===== src/rtl/uart_pkg.sv =====
// Shared UART definitions: FSM state encoding and frame-format defaults,
// common to uart_rx and uart_tx.
package uart_pkg;

   localparam int unsigned UART_DATA_BITS            = 8;
   localparam int unsigned UART_CLKS_PER_BIT_DEFAULT = 16;

   typedef enum logic [1:0] {
      ST_IDLE,
      ST_START,
      ST_DATA,
      ST_STOP
   } uart_state_e;

endpackage : uart_pkg


===== src/rtl/uart_sync2.sv =====
// Two-flop synchronizer for the asynchronous serial line; resets to the
// idle (high) level so reset never looks like a start bit.
module uart_sync2 (
   input  logic clk_i,
   input  logic rst_i,
   input  logic d_i,
   output logic q_o
);

   logic [1:0] sync_q;

   always_ff @(posedge clk_i) begin
      if (rst_i) begin
         sync_q <= '1;
      end else begin
         sync_q <= {sync_q[0], d_i};
      end
   end

   assign q_o = sync_q[1];

endmodule : uart_sync2


===== src/rtl/uart_rx.sv =====
// 8N1 UART receiver: falling-edge start detect, mid-bit sampling, and a
// stop-bit check that returns to idle at the stop midpoint.
module uart_rx
   import uart_pkg::*;
#(
   parameter int unsigned CLKS_PER_BIT = UART_CLKS_PER_BIT_DEFAULT,
   parameter int unsigned DATA_BITS    = UART_DATA_BITS
) (
   input  logic                 clk,
   input  logic                 reset,
   input  logic                 rx,
   output logic [DATA_BITS-1:0] rx_data,
   output logic                 rx_busy,
   output logic                 rx_done,
   output logic                 frame_err
);

   localparam int unsigned CNT_W = $clog2(CLKS_PER_BIT);
   localparam int unsigned BIT_W = $clog2(DATA_BITS);

   localparam logic [CNT_W-1:0] BAUD_HALF = CNT_W'(CLKS_PER_BIT / 2 - 1);
   localparam logic [CNT_W-1:0] BAUD_LAST = CNT_W'(CLKS_PER_BIT - 1);
   localparam logic [BIT_W-1:0] BIT_LAST  = BIT_W'(DATA_BITS - 1);

   logic                 line;
   logic                 line_prev_q;
   uart_state_e          state_q,  state_d;
   logic [CNT_W-1:0]     baud_q,   baud_d;
   logic [BIT_W-1:0]     bit_q,    bit_d;
   logic [DATA_BITS-1:0] shift_q,  shift_d;
   logic [DATA_BITS-1:0] data_q,   data_d;
   logic                 done_q,   done_d;
   logic                 err_q,    err_d;

   uart_sync2 u_sync (
      .clk_i (clk),
      .rst_i (reset),
      .d_i   (rx),
      .q_o   (line)
   );

   always_ff @(posedge clk) begin
      if (reset) begin
         line_prev_q <= 1'b1;
         state_q     <= ST_IDLE;
         baud_q      <= '0;
         bit_q       <= '0;
         shift_q     <= '0;
         data_q      <= '0;
         done_q      <= 1'b0;
         err_q       <= 1'b0;
      end else begin
         line_prev_q <= line;
         state_q     <= state_d;
         baud_q      <= baud_d;
         bit_q       <= bit_d;
         shift_q     <= shift_d;
         data_q      <= data_d;
         done_q      <= done_d;
         err_q       <= err_d;
      end
   end

   always_comb begin
      state_d = state_q;
      baud_d  = baud_q;
      bit_d   = bit_q;
      shift_d = shift_q;
      data_d  = data_q;
      done_d  = 1'b0;
      err_d   = 1'b0;

      unique case (state_q)
         ST_IDLE: begin
            baud_d = '0;
            // Edge-triggered so a line stuck low after a framing error cannot restart.
            if (line_prev_q && !line) begin
               state_d = ST_START;
               bit_d   = '0;
            end
         end

         ST_START: begin
            if (baud_q == BAUD_HALF) begin
               baud_d  = '0;
               state_d = line ? ST_IDLE : ST_DATA;
            end else begin
               baud_d = baud_q + 1'b1;
            end
         end

         ST_DATA: begin
            if (baud_q == BAUD_LAST) begin
               baud_d  = '0;
               shift_d = {line, shift_q[DATA_BITS-1:1]};
               if (bit_q == BIT_LAST) begin
                  state_d = ST_STOP;
               end else begin
                  bit_d = bit_q + 1'b1;
               end
            end else begin
               baud_d = baud_q + 1'b1;
            end
         end

         ST_STOP: begin
            if (baud_q == BAUD_LAST) begin
               baud_d  = '0;
               state_d = ST_IDLE;
               if (line) begin
                  data_d = shift_q;
                  done_d = 1'b1;
               end else begin
                  err_d = 1'b1;
               end
            end else begin
               baud_d = baud_q + 1'b1;
            end
         end

         default: state_d = ST_IDLE;
      endcase
   end

   assign rx_data   = data_q;
   assign rx_busy   = (state_q != ST_IDLE);
   assign rx_done   = done_q;
   assign frame_err = err_q;

endmodule : uart_rx


===== config.mk =====
export PLATFORM = ihp-sg13g2
export DESIGN_NAME = uart_rx
export DESIGN_NICKNAME = d
export VERILOG_FILES = /design/src/rtl/uart_pkg.sv /design/src/rtl/uart_sync2.sv /design/src/rtl/uart_rx.sv
export SDC_FILE = /design/constraint.sdc
export NUM_CORES = 1
export LEC_CHECK = 0
export ABC_AREA = 1
export BUFFER_PORTS_ARGS = -buffer_cell sg13g2_buf_2
export CAP_MARGIN = 5
export CORE_MARGIN = 18
export CORE_UTILIZATION = 38
export DETAILED_ROUTE_END_ITERATION = 16
export REMOVE_ABC_BUFFERS = 1
export SETUP_SLACK_MARGIN = 0.5
export SKIP_CTS_REPAIR_TIMING = 1
export SYNTH_ARGS = -nofsm -noshare
export SYNTH_HDL_FRONTEND = slang
export SYNTH_HIERARCHICAL = 1
export SYNTH_SLANG_ARGS = --single-unit

===== constraint.sdc =====
create_clock -name clk -period 1.25 [get_ports clk]
set_clock_uncertainty 0.05 [all_clocks]
set_input_delay 0.25 -clock clk [delete_from_list [all_inputs] [get_ports clk]]
set_output_delay 0.25 -clock clk [all_outputs]
set_load 0.02 [all_outputs]

===== ihp-sg13g2_excerpts/config.mk =====
# Some lines of ihp-sg13g2/config.mk
# The design's config.mk overrides what is set with ?=.
export DONT_USE_CELLS += \
sg13g2_lgcp_1 \
sg13g2_sighold \
sg13g2_slgcp_1 \
sg13g2_dfrbp_2
export MIN_ROUTING_LAYER    ?= Metal2
export MAX_ROUTING_LAYER    ?= Metal5

===== ihp-sg13g2_excerpts/tech.lef =====
# Some lines of ihp-sg13g2/lef/sg13g2_tech.lef
LAYER Metal1
  TYPE ROUTING ;
  DIRECTION HORIZONTAL ;
  PITCH 0.42 ;
  WIDTH 0.16 ;
END Metal1
LAYER Metal2
  TYPE ROUTING ;
  DIRECTION VERTICAL ;
  PITCH 0.48 ;
  WIDTH 0.20 ;
END Metal2
LAYER Metal3
  TYPE ROUTING ;
  DIRECTION HORIZONTAL ;
  PITCH 0.42 ;
  WIDTH 0.20 ;
END Metal3
LAYER Metal4
  TYPE ROUTING ;
  DIRECTION VERTICAL ;
  PITCH 0.48 ;
  WIDTH 0.20 ;
END Metal4
LAYER Metal5
  TYPE ROUTING ;
  DIRECTION HORIZONTAL ;
  PITCH 0.42 ;
  WIDTH 0.20 ;
END Metal5
# Some lines of ihp-sg13g2/lef/sg13g2_stdcell.lef
SITE CoreSite
  CLASS CORE ;
  SIZE 0.48 BY 3.78 ;
END CoreSite

===== ihp-sg13g2_excerpts/setRC.tcl =====
# Some lines of ihp-sg13g2/setRC.tcl
# kohm/um and pF/um, for estimates until the routed wires are extracted.
set_layer_rc -layer Metal2 -resistance 2.53519E-03 -capacitance 1.69121E-04
set_layer_rc -layer Metal3 -resistance 1.54329E-03 -capacitance 1.82832E-04
set_layer_rc -layer Metal4 -resistance 6.31424E-04 -capacitance 1.66454E-04
set_layer_rc -layer Metal5 -resistance 6.84051E-04 -capacitance 8.57431E-05
set_wire_rc -signal -resistance 2.07259E-03 -capacitance 1.73072E-04
set_wire_rc -clock -resistance 2.48603E-03 -capacitance 1.44812E-04

===== ihp-sg13g2_excerpts/cells.lib =====
/* Parts of the Liberty data used for synthesis and timing (excerpt, values as in the source).
   Cells: for some kinds of gate, the type with the most total area after synthesis of run 1. Some
   cells of the worst setup path after synthesis of run 1 are included. Some of that path's arcs
   have their delay table, in full. The other tables are samples, cut to their first index points.
   Everything else is left out. */
/* ihp-sg13g2/lib/sg13g2_stdcell_typ_1p20V_25C.lib */
library (sg13g2_stdcell_typ_1p20V_25C) {
  delay_model : table_lookup;
  capacitive_load_unit (1,pf);
  leakage_power_unit : "1pW";
  time_unit : "1ns";
  voltage_unit : "1V";
  input_threshold_pct_fall : 50;
  input_threshold_pct_rise : 50;
  nom_temperature : 25;
  nom_voltage : 1.2;
  output_threshold_pct_fall : 50;
  output_threshold_pct_rise : 50;
  slew_lower_threshold_pct_fall : 20;
  slew_lower_threshold_pct_rise : 20;
  slew_upper_threshold_pct_fall : 80;
  slew_upper_threshold_pct_rise : 80;
  operating_conditions (sg13g2_stdcell_typ_1p20V_25C) {
    process : 1;
    temperature : 25;
    voltage : 1.2;
  }
  lu_table_template (TIMING_DELAY_7x7ds1) {
    variable_1 : input_net_transition;
    variable_2 : total_output_net_capacitance;
  }
  power_lut_template (passive_POWER_7x1ds1) {
    variable_1 : input_transition_time;
  }
  cell (sg13g2_a21oi_1) {
    area : 9.072;
    cell_leakage_power : 114.477;
    pin (Y) {
      direction : "output";
      function : "!((A1*A2)+B1)";
    }
    pin (A1) {
      direction : "input";
      capacitance : 0.00301392;
    }
    pin (A2) {
      direction : "input";
      capacitance : 0.00304949;
    }
    pin (B1) {
      direction : "input";
      capacitance : 0.00287829;
    }
  }
  cell (sg13g2_buf_4) {
    area : 14.5152;
    pin (X) {
      direction : "output";
      function : "A";
      timing () {
        related_pin : "A";
        timing_sense : positive_unate;
        timing_type : combinational;
        cell_fall (TIMING_DELAY_7x7ds1) {
          index_1 ("0.0186, 0.0966, 0.174, 0.3294, 0.6408, 1.263, 2.5074");
          index_2 ("0.001, 0.0936, 0.156, 0.2592, 0.432, 0.72, 1.2");
          values ( \
            "0.0624446, 0.126646, 0.162059, 0.219971, 0.3164, 0.47678, 0.744084", \
            "0.0998451, 0.165055, 0.200625, 0.258456, 0.354944, 0.515315, 0.782426", \
            "0.124525, 0.191821, 0.227359, 0.285247, 0.381483, 0.541902, 0.809068", \
            "0.159644, 0.231784, 0.267445, 0.325087, 0.421314, 0.581694, 0.848629", \
            "0.206049, 0.287523, 0.324136, 0.381138, 0.476863, 0.636349, 0.903047", \
            "0.260422, 0.356317, 0.393672, 0.451581, 0.546171, 0.704788, 0.970741", \
            "0.316414, 0.433542, 0.476436, 0.536923, 0.632485, 0.792146, 1.05667" \
          );
        }
      }
    }
    pin (A) {
      direction : "input";
      capacitance : 0.00370215;
    }
  }
  cell (sg13g2_dfrbpq_1) {
    area : 48.9888;
    cell_leakage_power : 510.516;
    pin (Q) {
      direction : "output";
      function : "IQ";
    }
    pin (CLK) {
      direction : "input";
      capacitance : 0.00276968;
      internal_power () {
        rise_power (passive_POWER_7x1ds1) {
          index_1 ("0.0186, 0.0966, 0.174");
          values ( \
            "0.0110468, 0.0106605, 0.0106869" \
          );
        }
      }
    }
    pin (D) {
      direction : "input";
      capacitance : 0.00141962;
    }
    pin (RESET_B) {
      direction : "input";
      capacitance : 0.00508666;
    }
    ff (IQ,IQN) {
      clear : "RESET_B'";
      clocked_on : "CLK";
      next_state : "D";
    }
  }
  cell (sg13g2_inv_1) {
    area : 5.4432;
    cell_leakage_power : 63.0032;
    pin (Y) {
      direction : "output";
      function : "!(A)";
      timing () {
        related_pin : "A";
        timing_sense : negative_unate;
        timing_type : combinational;
        cell_rise (TIMING_DELAY_7x7ds1) {
          index_1 ("0.0186, 0.0966, 0.174, 0.3294, 0.6408, 1.263, 2.5074");
          index_2 ("0.001, 0.0234, 0.039, 0.0648, 0.108, 0.18, 0.3");
          values ( \
            "0.0205647, 0.0848969, 0.128137, 0.199515, 0.318905, 0.518173, 0.849492", \
            "0.0398334, 0.127379, 0.172342, 0.243951, 0.363448, 0.563548, 0.894211", \
            "0.0494593, 0.16103, 0.211237, 0.285953, 0.405855, 0.604919, 0.93662", \
            "0.06145, 0.213087, 0.276414, 0.363301, 0.491278, 0.693125, 1.02497", \
            "0.0755205, 0.288689, 0.374069, 0.487653, 0.64212, 0.86334, 1.20383", \
            "0.0904964, 0.386189, 0.508826, 0.663145, 0.869187, 1.1435, 1.52963", \
            "0.103076, 0.507299, 0.680755, 0.904929, 1.19043, 1.56201, 2.05537" \
          );
        }
      }
    }
    pin (A) {
      direction : "input";
      capacitance : 0.00286745;
    }
  }
  cell (sg13g2_nand2_2) {
    area : 10.8864;
    pin (Y) {
      direction : "output";
      function : "!(A*B)";
      timing () {
        related_pin : "A";
        timing_sense : negative_unate;
        timing_type : combinational;
        cell_fall (TIMING_DELAY_7x7ds1) {
          index_1 ("0.0186, 0.0966, 0.174, 0.3294, 0.6408, 1.263, 2.5074");
          index_2 ("0.001, 0.0468, 0.078, 0.1296, 0.216, 0.36, 0.6");
          values ( \
            "0.027759, 0.128487, 0.194985, 0.3049, 0.488909, 0.795165, 1.30555", \
            "0.0486642, 0.169885, 0.237191, 0.347275, 0.531201, 0.837848, 1.34838", \
            "0.0604594, 0.205843, 0.277278, 0.388975, 0.572965, 0.879277, 1.39052", \
            "0.0763355, 0.262417, 0.345925, 0.467489, 0.655471, 0.962134, 1.4726", \
            "0.099341, 0.346731, 0.452737, 0.598365, 0.809961, 1.12933, 1.64114", \
            "0.131764, 0.467953, 0.607116, 0.796369, 1.05556, 1.42464, 1.97195", \
            "0.178595, 0.631576, 0.82412, 1.07624, 1.41814, 1.88283, 2.53313" \
          );
        }
      }
    }
    pin (A) {
      direction : "input";
      capacitance : 0.00559162;
    }
    pin (B) {
      direction : "input";
      capacitance : 0.00571313;
    }
  }
  cell (sg13g2_o21ai_1) {
    area : 9.072;
    cell_leakage_power : 126.64;
    pin (Y) {
      direction : "output";
      function : "!((A1+A2)*B1)";
    }
    pin (A1) {
      direction : "input";
      capacitance : 0.00337155;
    }
    pin (A2) {
      direction : "input";
      capacitance : 0.0033406;
    }
    pin (B1) {
      direction : "input";
      capacitance : 0.00320963;
    }
  }
}

**Word-level counts from Yosys, hierarchy flattened**

Index checks and enable logic that the tools add are counted.

- Bits of input ports: 3
- Logic and storage cells: 52
- Output and inout bits: 11
- Register bits after elaboration: 30

- Reduce and logical (&&, ||, !) cells: 11
- Equality and inequality tests: 12
- $add $sub $neg: 2
- Multiplexer cells: 16
- Bitwise operators: 2

Operators with widths:

| operator | number |
|---|---|
| 2-bit two-way mux | 6 |
| 2-bit inequality test, second input constant | 6 |
| 4-bit case mux with 3 select lines | 1 |
| 3-bit two-way mux | 3 |
| 4-bit two-way mux | 2 |
| 2-bit case mux with 4 select lines | 1 |
| 3-bit case mux with 2 select lines | 1 |
| 5-bit AND reduction | 1 |
| 4-bit by 1-bit adder with 4-bit output, second input constant | 1 |
| 2-bit equality test, second input constant | 2 |
| 4-bit by 3-bit equality test with 1-bit output, second input constant | 1 |
| 4-bit equality test, second input constant | 1 |
| 4-bit AND reduction | 1 |
| 2-bit nonzero test | 2 |
| 3-bit by 1-bit adder with 3-bit output, second input constant | 1 |
| 3-bit equality test, second input constant | 1 |
| 3-bit AND reduction | 1 |
| 3-bit OR reduction | 1 |
| 2-bit by 1-bit equality test with 1-bit output, second input constant | 1 |
| 2-bit logical NOT | 1 |
| 1-bit two-way mux | 2 |
| 1-bit inverter | 2 |
| 2-bit AND reduction | 1 |
| 2-bit OR reduction | 1 |
| 2 further kinds | 2 |

**Logic depth before layout (Yosys ltp)**

Gate-level depths: netlist of run 1.

- Depth after elaboration: 4
- Gate-level depth with buffers: 9
- Mapped depth without buffers: 9

**Cells and area by module**

Netlist of run 1, hierarchy kept.

By module, submodules not included:

| module | seq. area each (sq um) | cells an instance | area an instance (sq um) | times used |
|---|---|---|---|---|
| uart_rx | 1371.7 | 150 | 2347.8 | 1 |
| uart_sync2 | 98.0 | 8 | 152.4 | 1 |

**Least setup slack after synthesis of run 1**

OpenSTA, ideal clock, no wires.

- Path kind: reg2reg
- From: reg baud_q[0]
- To: reg data_q[6] (netlist: rx_data[6])
- Arrival: 0.832 ns
- Stages on the path, launching flop included: 10
- Setup time: 0.122 ns
- Path buffers: 2
- Clock period less this slack: 1.005 ns
- Required time: 1.078 ns
- Path slack: 0.245 ns
- Path through: dfrbpq_1 > nand2_2 > nor2b_2 > nand2_2 > inv_1 > nand3_1 > buf_4 > buf_4 > o21ai_1 > a21oi_1

- Longest elaborated chain between the ends: 2

Ends and longest elaborated chain:

| element | RTL line | source |
|---|---|---|
| start: declaration | uart_rx.sv:28 | `logic [CNT_W-1:0] baud_q, baud_d;` |
| start signal: assignment | uart_rx.sv:55 | `baud_q <= baud_d;` |
| 4-bit equality test | uart_rx.sv:107 | `if (baud_q == BAUD_LAST) begin` |
| 3-bit AND reduction (no source line) | -- |  |
| end signal: assignment | uart_rx.sv:58 | `data_q <= data_d;` |
| end: declaration | uart_rx.sv:31 | `logic [DATA_BITS-1:0] data_q, data_d;` |

No other way between the ends.
A chain may end at the register's enable or synchronous reset.

**Final worst setup path of run 1**

- From: reg baud_q[1]
- To: reg state_q[0]

- Longest elaborated chain between the ends: 3
- Elaborated cells between the ends (all ways): 6
- Classes of those cells: 5 x eq/ne; 1 x reduce/logical

Ends and longest elaborated chain:

| element | RTL line | source |
|---|---|---|
| 4-bit equality test / 4-bit by 3-bit equality test with 1-bit output (equally long branches) | uart_rx.sv:93, uart_rx.sv:107, uart_rx.sv:84 |  |
| 2-bit inequality test (no source line) | -- |  |
| 5-bit AND reduction (no source line) * | -- |  |
| end signal: assignment | uart_rx.sv:54 | `state_q <= state_d;` |
| end: declaration | uart_rx.sv:27 | `uart_state_e state_q, state_d;` |

Mark *: on every way between the ends. The rest lies on a longest branch, timed or not.

**The excerpt's cells in the synthesized netlist of run 1**

Instances and area:

| cell | number | total area (sq um) |
|---|---|---|
| dfrbpq_1 | 30 | 1469.7 |
| a21oi_1 | 20 | 181.4 |
| o21ai_1 | 17 | 154.2 |
| inv_1 | 28 | 152.4 |
| nand2_2 | 6 | 65.3 |
| buf_4 | 2 | 29.0 |
| types not in the excerpt (14) | 55 | 448.1 |
| all cells | 158 | 2500.2 |

**Slew, load and delay along the worst setup path after synthesis of run 1**

OpenSTA, ideal clock, no wires.

- Path kind: reg2reg
- Clock arrival at the launching flip-flop: 0.0000 ns

Arc by arc:

| cell | arc | transitions | input slew (ns) | load capacitance (pF) | cell delay (ns) | arrival at the output (ns) |
|---|---|---|---|---|---|---|
| dfrbpq_1 | CLK -> Q | rise -> rise | 0.0000 | 0.0117 | 0.1785 | 0.1785 |
| nand2_2 | A -> Y | rise -> fall | 0.0583 | 0.0083 | 0.0562 | 0.2347 |
| nor2b_2 | A -> Y | fall -> rise | 0.0440 | 0.0146 | 0.0792 | 0.3138 |
| nand2_2 | A -> Y | rise -> fall | 0.0809 | 0.0114 | 0.0711 | 0.3850 |
| inv_1 | A -> Y | fall -> rise | 0.0562 | 0.0116 | 0.0655 | 0.4505 |
| nand3_1 | A -> Y | rise -> fall | 0.0606 | 0.0036 | 0.0738 | 0.5243 |
| buf_4 | A -> X | fall -> fall | 0.0611 | 0.0256 | 0.1000 | 0.6244 |
| buf_4 | A -> X | fall -> fall | 0.0355 | 0.0300 | 0.0908 | 0.7151 |
| o21ai_1 | A2 -> Y | fall -> rise | 0.0380 | 0.0030 | 0.0797 | 0.7948 |
| a21oi_1 | B1 -> Y | rise -> fall | 0.0687 | 0.0014 | 0.0376 | 0.8323 |

- Arrival: 0.8323 ns
- Required time: 1.0776 ns
- Path slack: 0.2453 ns

==> results of run 1 <==
==> cell type report <==
type                       instances  area (um^2)
clock buffer                       9          131
clock inverter                     2         10.9
fill                             369         3000
inverter                          31          183
multi-input combinational         90          835
sequential                        30         1490
tie                               30          218
timing repair buffer              43          537
==> synth_stat cells <==
master	instances
a22oi_1	1
nand3_1	5
buf_2	1
o21ai_1	17
nor2b_1	4
inv_1	28
buf_4	2
nor2_2	2
nand2_2	6
nor3_1	5
inv_2	2
nor2_1	9
buf_1	2
inv_4	1
a21oi_1	20
dfrbpq_1	30
nand2b_1	1
tiehi	2
nor2b_2	1
nand2_1	19
==> cell families (layout without fill, tap and decap cells) <==
kind of cell	after synthesis	count (layout)	synth area share [%]
buf+inv	36	85	9.22
simple gates	52	52	17.6
compound gates	38	38	13.9
other cells	2	30	0.581
flops	30	30	58.8
==> registers in the layout, summed over array words and instances (netlist names) <==
| register | cells |
|---|---|
| state_q | 2 |
| frame_err | 1 |
| baud_q | 4 |
| u_sync/sync_q | 2 |
| bit_q | 3 |
| line_prev_q | 1 |
| rx_done | 1 |
| shift_q | 8 |
| rx_data | 8 |
==> report_power, final <==
| part | switching [W] | total, W | internal (W) |
|---|---|---|---|
| Clock | 0.000228 | 0.000495 | 0.000267 |
| Combinational | 0.000177 | 0.000325 | 0.000148 |
| Sequential | 0.0000260 | 0.00138 | 0.00136 |
==> critical path: cells and delay by family, from the launching register on <==
family | cells | cell delay [ns]
simple gates | 6 | 0.45
compound gates | 1 | 0.08
buf+inv | 2 | 0.22
flops | 1 | 0.19
==> worst min path at each step <==
| stage | start | endpoint | slack, ns |
|---|---|---|---|
| 5_1_grt | rx | u_sync/sync_q[0]$_SDFF_PP1_ | 0.13 |
| 3_3_place_gp | u_sync/sync_q[0]$_SDFF_PP1_ | u_sync/sync_q[1]$_SDFF_PP1_ | 0.21 |
| 3_5_place_dp | u_sync/sync_q[0]$_SDFF_PP1_ | u_sync/sync_q[1]$_SDFF_PP1_ | 0.22 |
| 2_1_floorplan | u_sync/sync_q[0]$_SDFF_PP1_ | u_sync/sync_q[1]$_SDFF_PP1_ | 0.21 |
| 4_1_cts | rx | u_sync/sync_q[0]$_SDFF_PP1_ | 0.13 |
| 6_report | rx | u_sync/sync_q[0]$_SDFF_PP1_ | 0.13 |
==> layer usage <==
metal   vias to the layer above  GRT usage, %  share of wire, %
Metal3                        8          5.75                41
Metal5                        -             0                 0
Metal1                      642             -                 -
Metal2                      476          9.91                59
Metal4                        0             0              0.59
==> metrics by stage <==
stage / power, W / area, um^2 / utilization, %
floorplan: 0.00156 / 2650 / -
global placement: 0.00162 / 2830 / 44.3
detailed placement: 0.00162 / 2830 / 44.3
CTS: 0.00211 / 2980 / 46.5
global route: 0.00230 / 3400 / 53.2
finish: 0.00220 / 3400 / 53.2
==> results.ini, run 1 <==
[status]
status = finished, final reports clean

[floorplanning]
initial_core_util_pct = 39.1
io_pins = 14
dieHeight_um = 117
rows = 21
core-area_um2 = 6400
die_area_um2 = 13700
tap-cell-count = 0
die_w_um = 117

[min_path]
hold_path.class = primary input to flop
hold_path_depth = 3

[finish]
antenna_cells = 0
layout_commonest_cell = tiehi
fin_nets = 238
layout_common_cells = 30 x tiehi, 27 x inv_1, 21 x buf_1, 19 x a21oi_1, 19 x dfrbpq_1
layout-drive-gt1-share_pct = 28.9
layout.cells.non_filler = 235
area_delta_synth_final_pct = 36.1

[drt]
routed_via_density = 4.79
dr.first_iter.drc_count = 61
wl_per_cell_um = 15.7
metal2Wirelength_mm = 2.17
vias = 1126
dr.pass1.iters = 3
wl_metal3_mm = 1.51
wl_metal4_um = 22
ant_nets = 0
drc = 0
wl_mm = 3.70

[clock_tree]
clk_pin_slew_ns = 0.04
h-tree-depth = 3
clock_path_buffers = 2
root_buffer = buf_4
clk_latency_ns = 0.22
cts_buffers = 9
cts_tree = done
clock_sinks = 30

[worst_setup_path]
critPathMaxFanout = 7
slowest_stage = dfrbpq_1
critPathMaxStageDelay_ns = 0.19
crit_path_start_kind = flop
cp-endpoint = state_q[0]$_SDFFE_PP0P_
timing.rr.end = state_q[0]$_SDFFE_PP0P_
crit_chain = nand2_2 > nor2b_2 > nand2_2 > buf_2 > a22oi_1 > buf_2 > nand2_1 > nand2_1 > nor2b_1
worstPathArrival_ns = 1.16
reg2reg_from = baud_q[1]$_SDFF_PP0_
ff2ff_path_depth = 9
crit_type = flop to flop
ff2ff_setup_slack_ns = 0.14
crit_path_end_kind = flop
cp_data_required_time_ns = 1.30
setup.worst_path.start = baud_q[1]$_SDFF_PP0_

[sta]
hold_viol = 0
holdWs_ns = 0.132
timing.final.ws_setup_ns = 0.139
max-slew-margin-rel_pct = 93.0
drv_fanout = 0
tns_ns = 0
tightestPinTransition_ns = 0.175
rsz0062_at_grt = yes
finalSetupViolations = 0
max_freq_mhz = 900
final_max_slew_viol_count = 0
period_needed_ns = 1.11
period_share_pct = 88.9

[logic_synthesis]
yosysUniqueCellTypes = 20
yosysTopAreaCell = dfrbpq_1
synth_cells = 158
ys_ff_latch = 30
synth_top_area_share_pct = 58.8
syn_avg_cell_area_um2 = 15.8
synth_area_um2 = 2500
synth_area_leaders = dfrbpq_1 59%, a21oi_1 7.3%, o21ai_1 6.2%
yosys_warnings = 4
seq_area_frac_synth_pct = 58.8

[pwr]
p_leak_nw = 207
powerDensity_nw_per_um2 = 648
max-vdd-ir-drop_mv = 6.02

[placement]
dp_hpwl_mm = 2.41
portBuffers = 13
place_congestion = 0.465
place_inst = 203
pre_cts_slack_ns = 0.0939

[grt]
grt_pass1_wl_mm = 5.61
grt_max_degree = 9
antenna_found_initial = 0
grt_pass1_vias = 1064
overflow = 0
grtUsageTotal_pct = 3.78

[flow_run]
max_cap_violations = 0

No activity file was read; power rests on OpenSTA's default activity.
==> inputs of run 2 (changes only) <==
==> constraint.sdc (replaced) <==
create_clock -name clk -period 1 [get_ports clk]
set_clock_uncertainty 0.05 [all_clocks]
set_input_delay 0.2 -clock clk [delete_from_list [all_inputs] [get_ports clk]]
set_output_delay 0.2 -clock clk [all_outputs]
set_load 0.02 [all_outputs]
==> results.ini, run 2 (synthesized netlist as in run 1, its figures left out) <==
[status]
status = finished, violations left
violations = setup timing

[pwr]
p_leak_nw = 207  ; +0.20%
powerDensity_nw_per_um2 = 782  ; +21%
fin_total_pwr_w = 0.00269  ; +22%
max-vdd-ir-drop_mv = 6.25  ; +3.9%

[clock_tree]
cts_buffers = 9  ; unchanged
clock_path_buffers = 2  ; unchanged
root_buffer = buf_4
clk_latency_ns = 0.22  ; about the same
cts_tree = done
h-tree-depth = 3  ; unchanged
clk_pin_slew_ns = 0.04  ; about the same
clock_sinks = 30  ; unchanged

[floorplanning]
die_w_um = 117  ; unchanged
tap-cell-count = 0  ; unchanged
rows = 21  ; unchanged
initial_core_util_pct = 39.1  ; unchanged
dieHeight_um = 117  ; unchanged
core-area_um2 = 6400  ; unchanged
io_pins = 14  ; unchanged
die_area_um2 = 13700  ; unchanged

[sta]
period_share_pct = 105  ; +16 points
max-slew-margin-rel_pct = 94.0  ; +0.94 points
timing.final.ws_setup_ns = -0.0495  ; -0.189 ns
finalSetupViolations = 13  ; +13
tightestPinTransition_ns = 0.151  ; -0.0235 ns
hold_viol = 0  ; unchanged
period_needed_ns = 1.05  ; -0.0612 ns
rsz0062_at_grt = yes
final_max_slew_viol_count = 0  ; unchanged
max_freq_mhz = 953  ; +5.8%
drv_fanout = 0  ; unchanged

[grt]
grt_pass1_wl_mm = 5.82  ; +3.7%
grt_max_degree = 9  ; unchanged
overflow = 0  ; unchanged
antenna_found_initial = 0  ; unchanged
grt_pass1_vias = 1064  ; unchanged
grtUsageTotal_pct = 3.94  ; +0.16 points

[drt]
dr.pass1.iters = 4  ; +1
wl_per_cell_um = 15.9  ; +1.1%
wl_mm = 3.76  ; +1.6%
drc = 0  ; unchanged
vias = 1098  ; -2.5%
ant_nets = 0  ; unchanged
routed_via_density = 4.65  ; -2.9%
dr.first_iter.drc_count = 72  ; +18%

[worst_setup_path]
critPathMaxFanout = 7  ; unchanged
cp_data_required_time_ns = 1.06  ; -0.24 ns
crit_path_end_kind = flop
worstPathArrival_ns = 1.11  ; -0.05 ns
crit_type = flop to flop
crit_path_start_kind = flop

[finish]
layout_commonest_cell = tiehi
area_delta_synth_final_pct = 37.6
fin_nets = 239  ; +0.42%
stdcell_area_um2 = 3440  ; +1.1%
antenna_cells = 0  ; unchanged
post-route-util_pct = 53.7  ; +0.57 points
layout-drive-gt1-share_pct = 28.4  ; -0.55 points
layout_common_cells = 30 x tiehi, 28 x inv_1, 21 x buf_1, 19 x dfrbpq_1, 18 x nand2_1
nFillCells = 351  ; -4.9%

[placement]
place_area_um2 = 2950  ; +4.0%
place_congestion = 0.465  ; about the same
portBuffers = 13  ; unchanged
dp_hpwl_mm = 2.63  ; +9.3%

[flow_run]
max_cap_violations = 0  ; unchanged

[min_path]
hold_path.class = primary input to flop

==> run 2: cell types whose count changed in the layout (fill, tap and decap cells not counted), moves of 2 or more <==
cell	before	now
nor2_2	7	4
nor2_1	4	7
a21oi_1	19	17
buf_4	11	13
buf_2	8	6
a21oi_2	1	3
==> run 2: final timing paths <==
check,cells after the start,to,slack [ns],startpoint
max reg2reg,10,bit_q[1]$_SDFFE_PP0P_,-0.05,baud_q[1]$_SDFF_PP0_
min reg2reg,2,u_sync/sync_q[1]$_SDFF_PP1_,0.22,u_sync/sync_q[0]$_SDFF_PP1_
min,3,u_sync/sync_q[0]$_SDFF_PP1_,0.08,rx
max,10,bit_q[1]$_SDFFE_PP0P_,-0.05,baud_q[1]$_SDFF_PP0_
==> run 2: where the power goes <==
| group | switching (W) | internal, W | total (W) |
|---|---|---|---|
| registers | 0.0000254 | 0.00170 | 0.00172 |
| clock network | 0.000284 | 0.000334 | 0.000618 |
| logic | 0.000212 | 0.000139 | 0.000351 |
==> run 2: per-stage QoR <==
stage	hold WS (ns)	std cells	setup TNS, ns	setup WS, ns
final	0.0759	236	-0.312	-0.0495
after global routing	0.0581	236	-2.75	-0.170
after CTS	0.0687	227	-0.593	-0.0585
after detailed placement	0.213	216	-0.218	-0.0316
after global placement	0.213	216	-0.0720	-0.0274
after floorplan	0.203	181	-1.93	-0.228
==> run 2: per-layer routing <==
layer   global-route usage (%)  wire, um  up-vias
Metal3                    6.30      1480        8
Metal1                       -         -      652
Metal2                    9.94      2200      438
Metal4                       0        78        0
Metal5                       0         0        -
==> run 2: layout make-up <==
type	instances	area [um^2]	area share, %
Timing Repair Buffer	44	572	16.6
Sequential cell	30	1490	43.3
Clock buffer	9	131	3.80
Tie cell	30	218	6.33
Inverter	31	181	5.27
Multi-Input combinational cell	90	838	24.4
Clock inverter	2	10.9	0.316
==> run 2: critical path, cell delays in order (launching register included) <==
cell and delay (ns):
dfrbpq_2 0.19, nand2_2 0.06, nor2b_2 0.07, nand2_2 0.08, buf_1 0.08, a22oi_1 0.07, buf_2 0.13, nand2_2 0.07
nor2_2 0.07, nor2b_2 0.04, nor2_2 0.04
==> inputs of run 3 (changes only) <==
--- a/config.mk
+++ b/config.mk
@@ -16,5 +16,4 @@
 export SKIP_CTS_REPAIR_TIMING = 1
 export SYNTH_ARGS = -nofsm -noshare
 export SYNTH_HDL_FRONTEND = slang
-export SYNTH_HIERARCHICAL = 1
 export SYNTH_SLANG_ARGS = --single-unit
==> results.ini, run 3 <==
[status]
status = finished, violations left
violations = setup timing

[grt]
grt_max_degree = 9  ; unchanged
overflow = 0  ; unchanged
antenna_found_initial = 0  ; unchanged
grtUsageTotal_pct = 4.24  ; +0.29 points
grt_pass1_vias = 1175  ; +10%
grt_pass1_wl_mm = 6.36  ; +9.3%

[floorplanning]
die_area_um2 = 13600  ; -1.0%
dieHeight_um = 117  ; -0.50%
tap-cell-count = 0  ; unchanged
initial_core_util_pct = 38.7  ; -0.34 points
core-area_um2 = 6360  ; -0.60%
io_pins = 14  ; unchanged
die_w_um = 117  ; -0.50%
rows = 21  ; unchanged

[pwr]
max-vdd-ir-drop_mv = 6.53  ; +4.4%
p_leak_nw = 199  ; -4.0%
powerDensity_nw_per_um2 = 908  ; +16%

[min_path]
hold_path.class = primary input to flop
hold_end = bit_q[2]$_SDFFE_PP0P_
hold_path_depth = 2  ; -1
worstHoldStart = reset

[sta]
period_needed_ns = 1.05  ; -0.00315 ns
max_freq_mhz = 956  ; +0.30%
max-slew-margin-rel_pct = 92.9  ; -1.0 points
holdWs_ns = 0.0656  ; -0.0103 ns
finalSetupViolations = 5  ; -8
timing.final.ws_setup_ns = -0.0463  ; +0.00315 ns
period_share_pct = 105  ; -0.31 points
final_max_slew_viol_count = 0  ; unchanged
hold_viol = 0  ; unchanged
drv_fanout = 0  ; unchanged
tightestPinTransition_ns = 0.177  ; +0.0255 ns
rsz0062_at_grt = yes

[logic_synthesis]
synth_area_um2 = 2460  ; -1.5%
synth_area_leaders = dfrbpq_1 60%, a21oi_1 7.4%, o21ai_1 6.3%
synth_cells = 154  ; -2.5%
yosys_warnings = 1  ; -3
ys_ff_latch = 30  ; unchanged
synth_top_area_share_pct = 59.6  ; +0.87 points
yosysTopAreaCell = dfrbpq_1
syn_avg_cell_area_um2 = 16.0  ; +1.1%
seq_area_frac_synth_pct = 59.6  ; +0.87 points
yosysUniqueCellTypes = 18  ; -10%
synth_most_common_cell = dfrbpq_1
yosys_most_used_dff = dfrbpq_1
synthTopCellsByCount = 30 x dfrbpq_1, 28 x inv_1, 20 x a21oi_1

[clock_tree]
root_buffer = buf_4
cts_buffers = 9  ; unchanged
cts_tree = done
clk_pin_slew_ns = 0.04  ; about the same
clock_path_buffers = 2  ; unchanged
h-tree-depth = 3  ; unchanged
clk_latency_ns = 0.22  ; about the same
clock_sinks = 30  ; unchanged

[worst_setup_path]
setup.worst_path.start = baud_q[0]$_SDFF_PP0_
critPathMaxFanout = 3  ; -4
worstPathArrival_ns = 1.09  ; -0.02 ns
crit_path_end_kind = flop
reg2reg_from = baud_q[0]$_SDFF_PP0_
cp_data_required_time_ns = 1.05  ; about the same
cpMostUsedCell = nand2_2
slowest_stage = dfrbpq_2
crit_chain = nand2_2 > nor2b_2 > buf_1 > buf_2 > nand2_2 > nand2_2 > nand2_2 > nor2b_2 > nand2_2 > nand2_1 > nor2b_1
crit_type = flop to flop
critPathMaxStageDelay_ns = 0.19  ; about the same
ff2ff_path_depth = 11  ; +1
ff2ff_setup_slack_ns = -0.05  ; about the same
crit_path_start_kind = flop
timing.rr.end = state_q[0]$_SDFFE_PP0P_

[drt]
vias = 1110  ; +1.1%
wl_per_cell_um = 16.7  ; +4.9%
routed_via_density = 4.81  ; +3.3%
metal2Wirelength_mm = 2.19  ; -0.54%
wl_metal3_mm = 1.65  ; +12%
drc = 0  ; unchanged
wl_mm = 3.86  ; +2.6%
ant_nets = 0  ; unchanged
wl_metal4_um = 14  ; -82%
dr.pass1.iters = 4  ; unchanged
dr.first_iter.drc_count = 37  ; -49%

[finish]
fin_nets = 234  ; -2.1%
multi_input_area_um2 = 853  ; +1.7%
layout_commonest_cell = tiehi
area_delta_synth_final_pct = 39.1
antenna_cells = 0  ; unchanged
nFillCells = 393  ; +12%
layout-drive-gt1-share_pct = 32.5  ; +4.1 points
seq_area_um2 = 1500  ; +0.37%
layout_common_cells = 30 x tiehi, 28 x inv_1, 19 x a21oi_1, 17 x o21ai_1, 16 x dfrbpq_1
stdcell_area_um2 = 3430  ; -0.37%

[placement]
dp_hpwl_mm = 2.81  ; +6.9%
portBuffers = 13  ; unchanged
place_area_um2 = 2920  ; -0.86%
place_congestion = 0.466  ; +0.37%

[flow_run]
max_cap_violations = 0  ; unchanged

[run 3: final cells by class]
| class | instances | area share, % |
|---|---|---|
| multi-input combinational | 90 | 24.9 |
| sequential | 30 | 43.6 |
| clock inverter | 2 | 0.318 |
| inverter | 28 | 4.55 |
| tie | 30 | 6.35 |
| clock buffer | 9 | 3.81 |
| timing repair buffer | 42 | 16.5 |
[run 3: report_power, final]
part	total (W)	internal, W	switching, W
clock network	0.000622	0.000334	0.000287
registers	0.00175	0.00172	0.0000363
logic	0.000736	0.000357	0.000378
total	0.00311	0.00241	0.000702
[run 3: worst max-delay path: cells and delay by family, from the launching register on]
| kind | cells | cell delay (ns) |
|---|---|---|
| buf+inv | 2 | 0.16 |
| flops | 1 | 0.19 |
| simple gates | 9 | 0.52 |
[run 3: logic make-up after synthesis]
logic type	count (synthesis)	share of synthesized area (%)
compound gates	38	14.1
buf+inv	33	8.32
flops	30	59.6
other cells	1	0.295
simple gates	52	17.7
[run 3: worst max-delay path by stage]
| stage | slack (ns) | endpoint |
|---|---|---|
| 2_1_floorplan | -0.23 | rx_data[0]$_SDFFE_PP0P_ |
| 4_1_cts | -0.08 | state_q[0]$_SDFFE_PP0P_ |
| 6_report | -0.05 | state_q[0]$_SDFFE_PP0P_ |
| 3_3_place_gp | -0.03 | state_q[0]$_SDFFE_PP0P_ |
| 5_1_grt | -0.13 | state_q[0]$_SDFFE_PP0P_ |
| 3_5_place_dp | -0.06 | state_q[0]$_SDFFE_PP0P_ |
[run 3: metrics by stage]
stage	instances	setup WS [ns]	power (W)	TNS, ns	utilization, %
global placement	211	-0.0293	0.00226	-0.0561	45.9
floorplan	178	-0.234	0.00210	-1.99	-
global route	231	-0.129	0.00327	-1.85	53.9
CTS	222	-0.0796	0.00289	-0.337	48.2
detailed placement	211	-0.0621	0.00227	-0.207	45.9
finish	231	-0.0463	0.00311	-0.116	53.9
[run 3: layer usage]
layer   part of all wire, %  global-route usage (%)
Metal5                    0                       0
Metal4                 0.36                       0
Metal3                   43                    6.94
Metal2                   57                    10.4
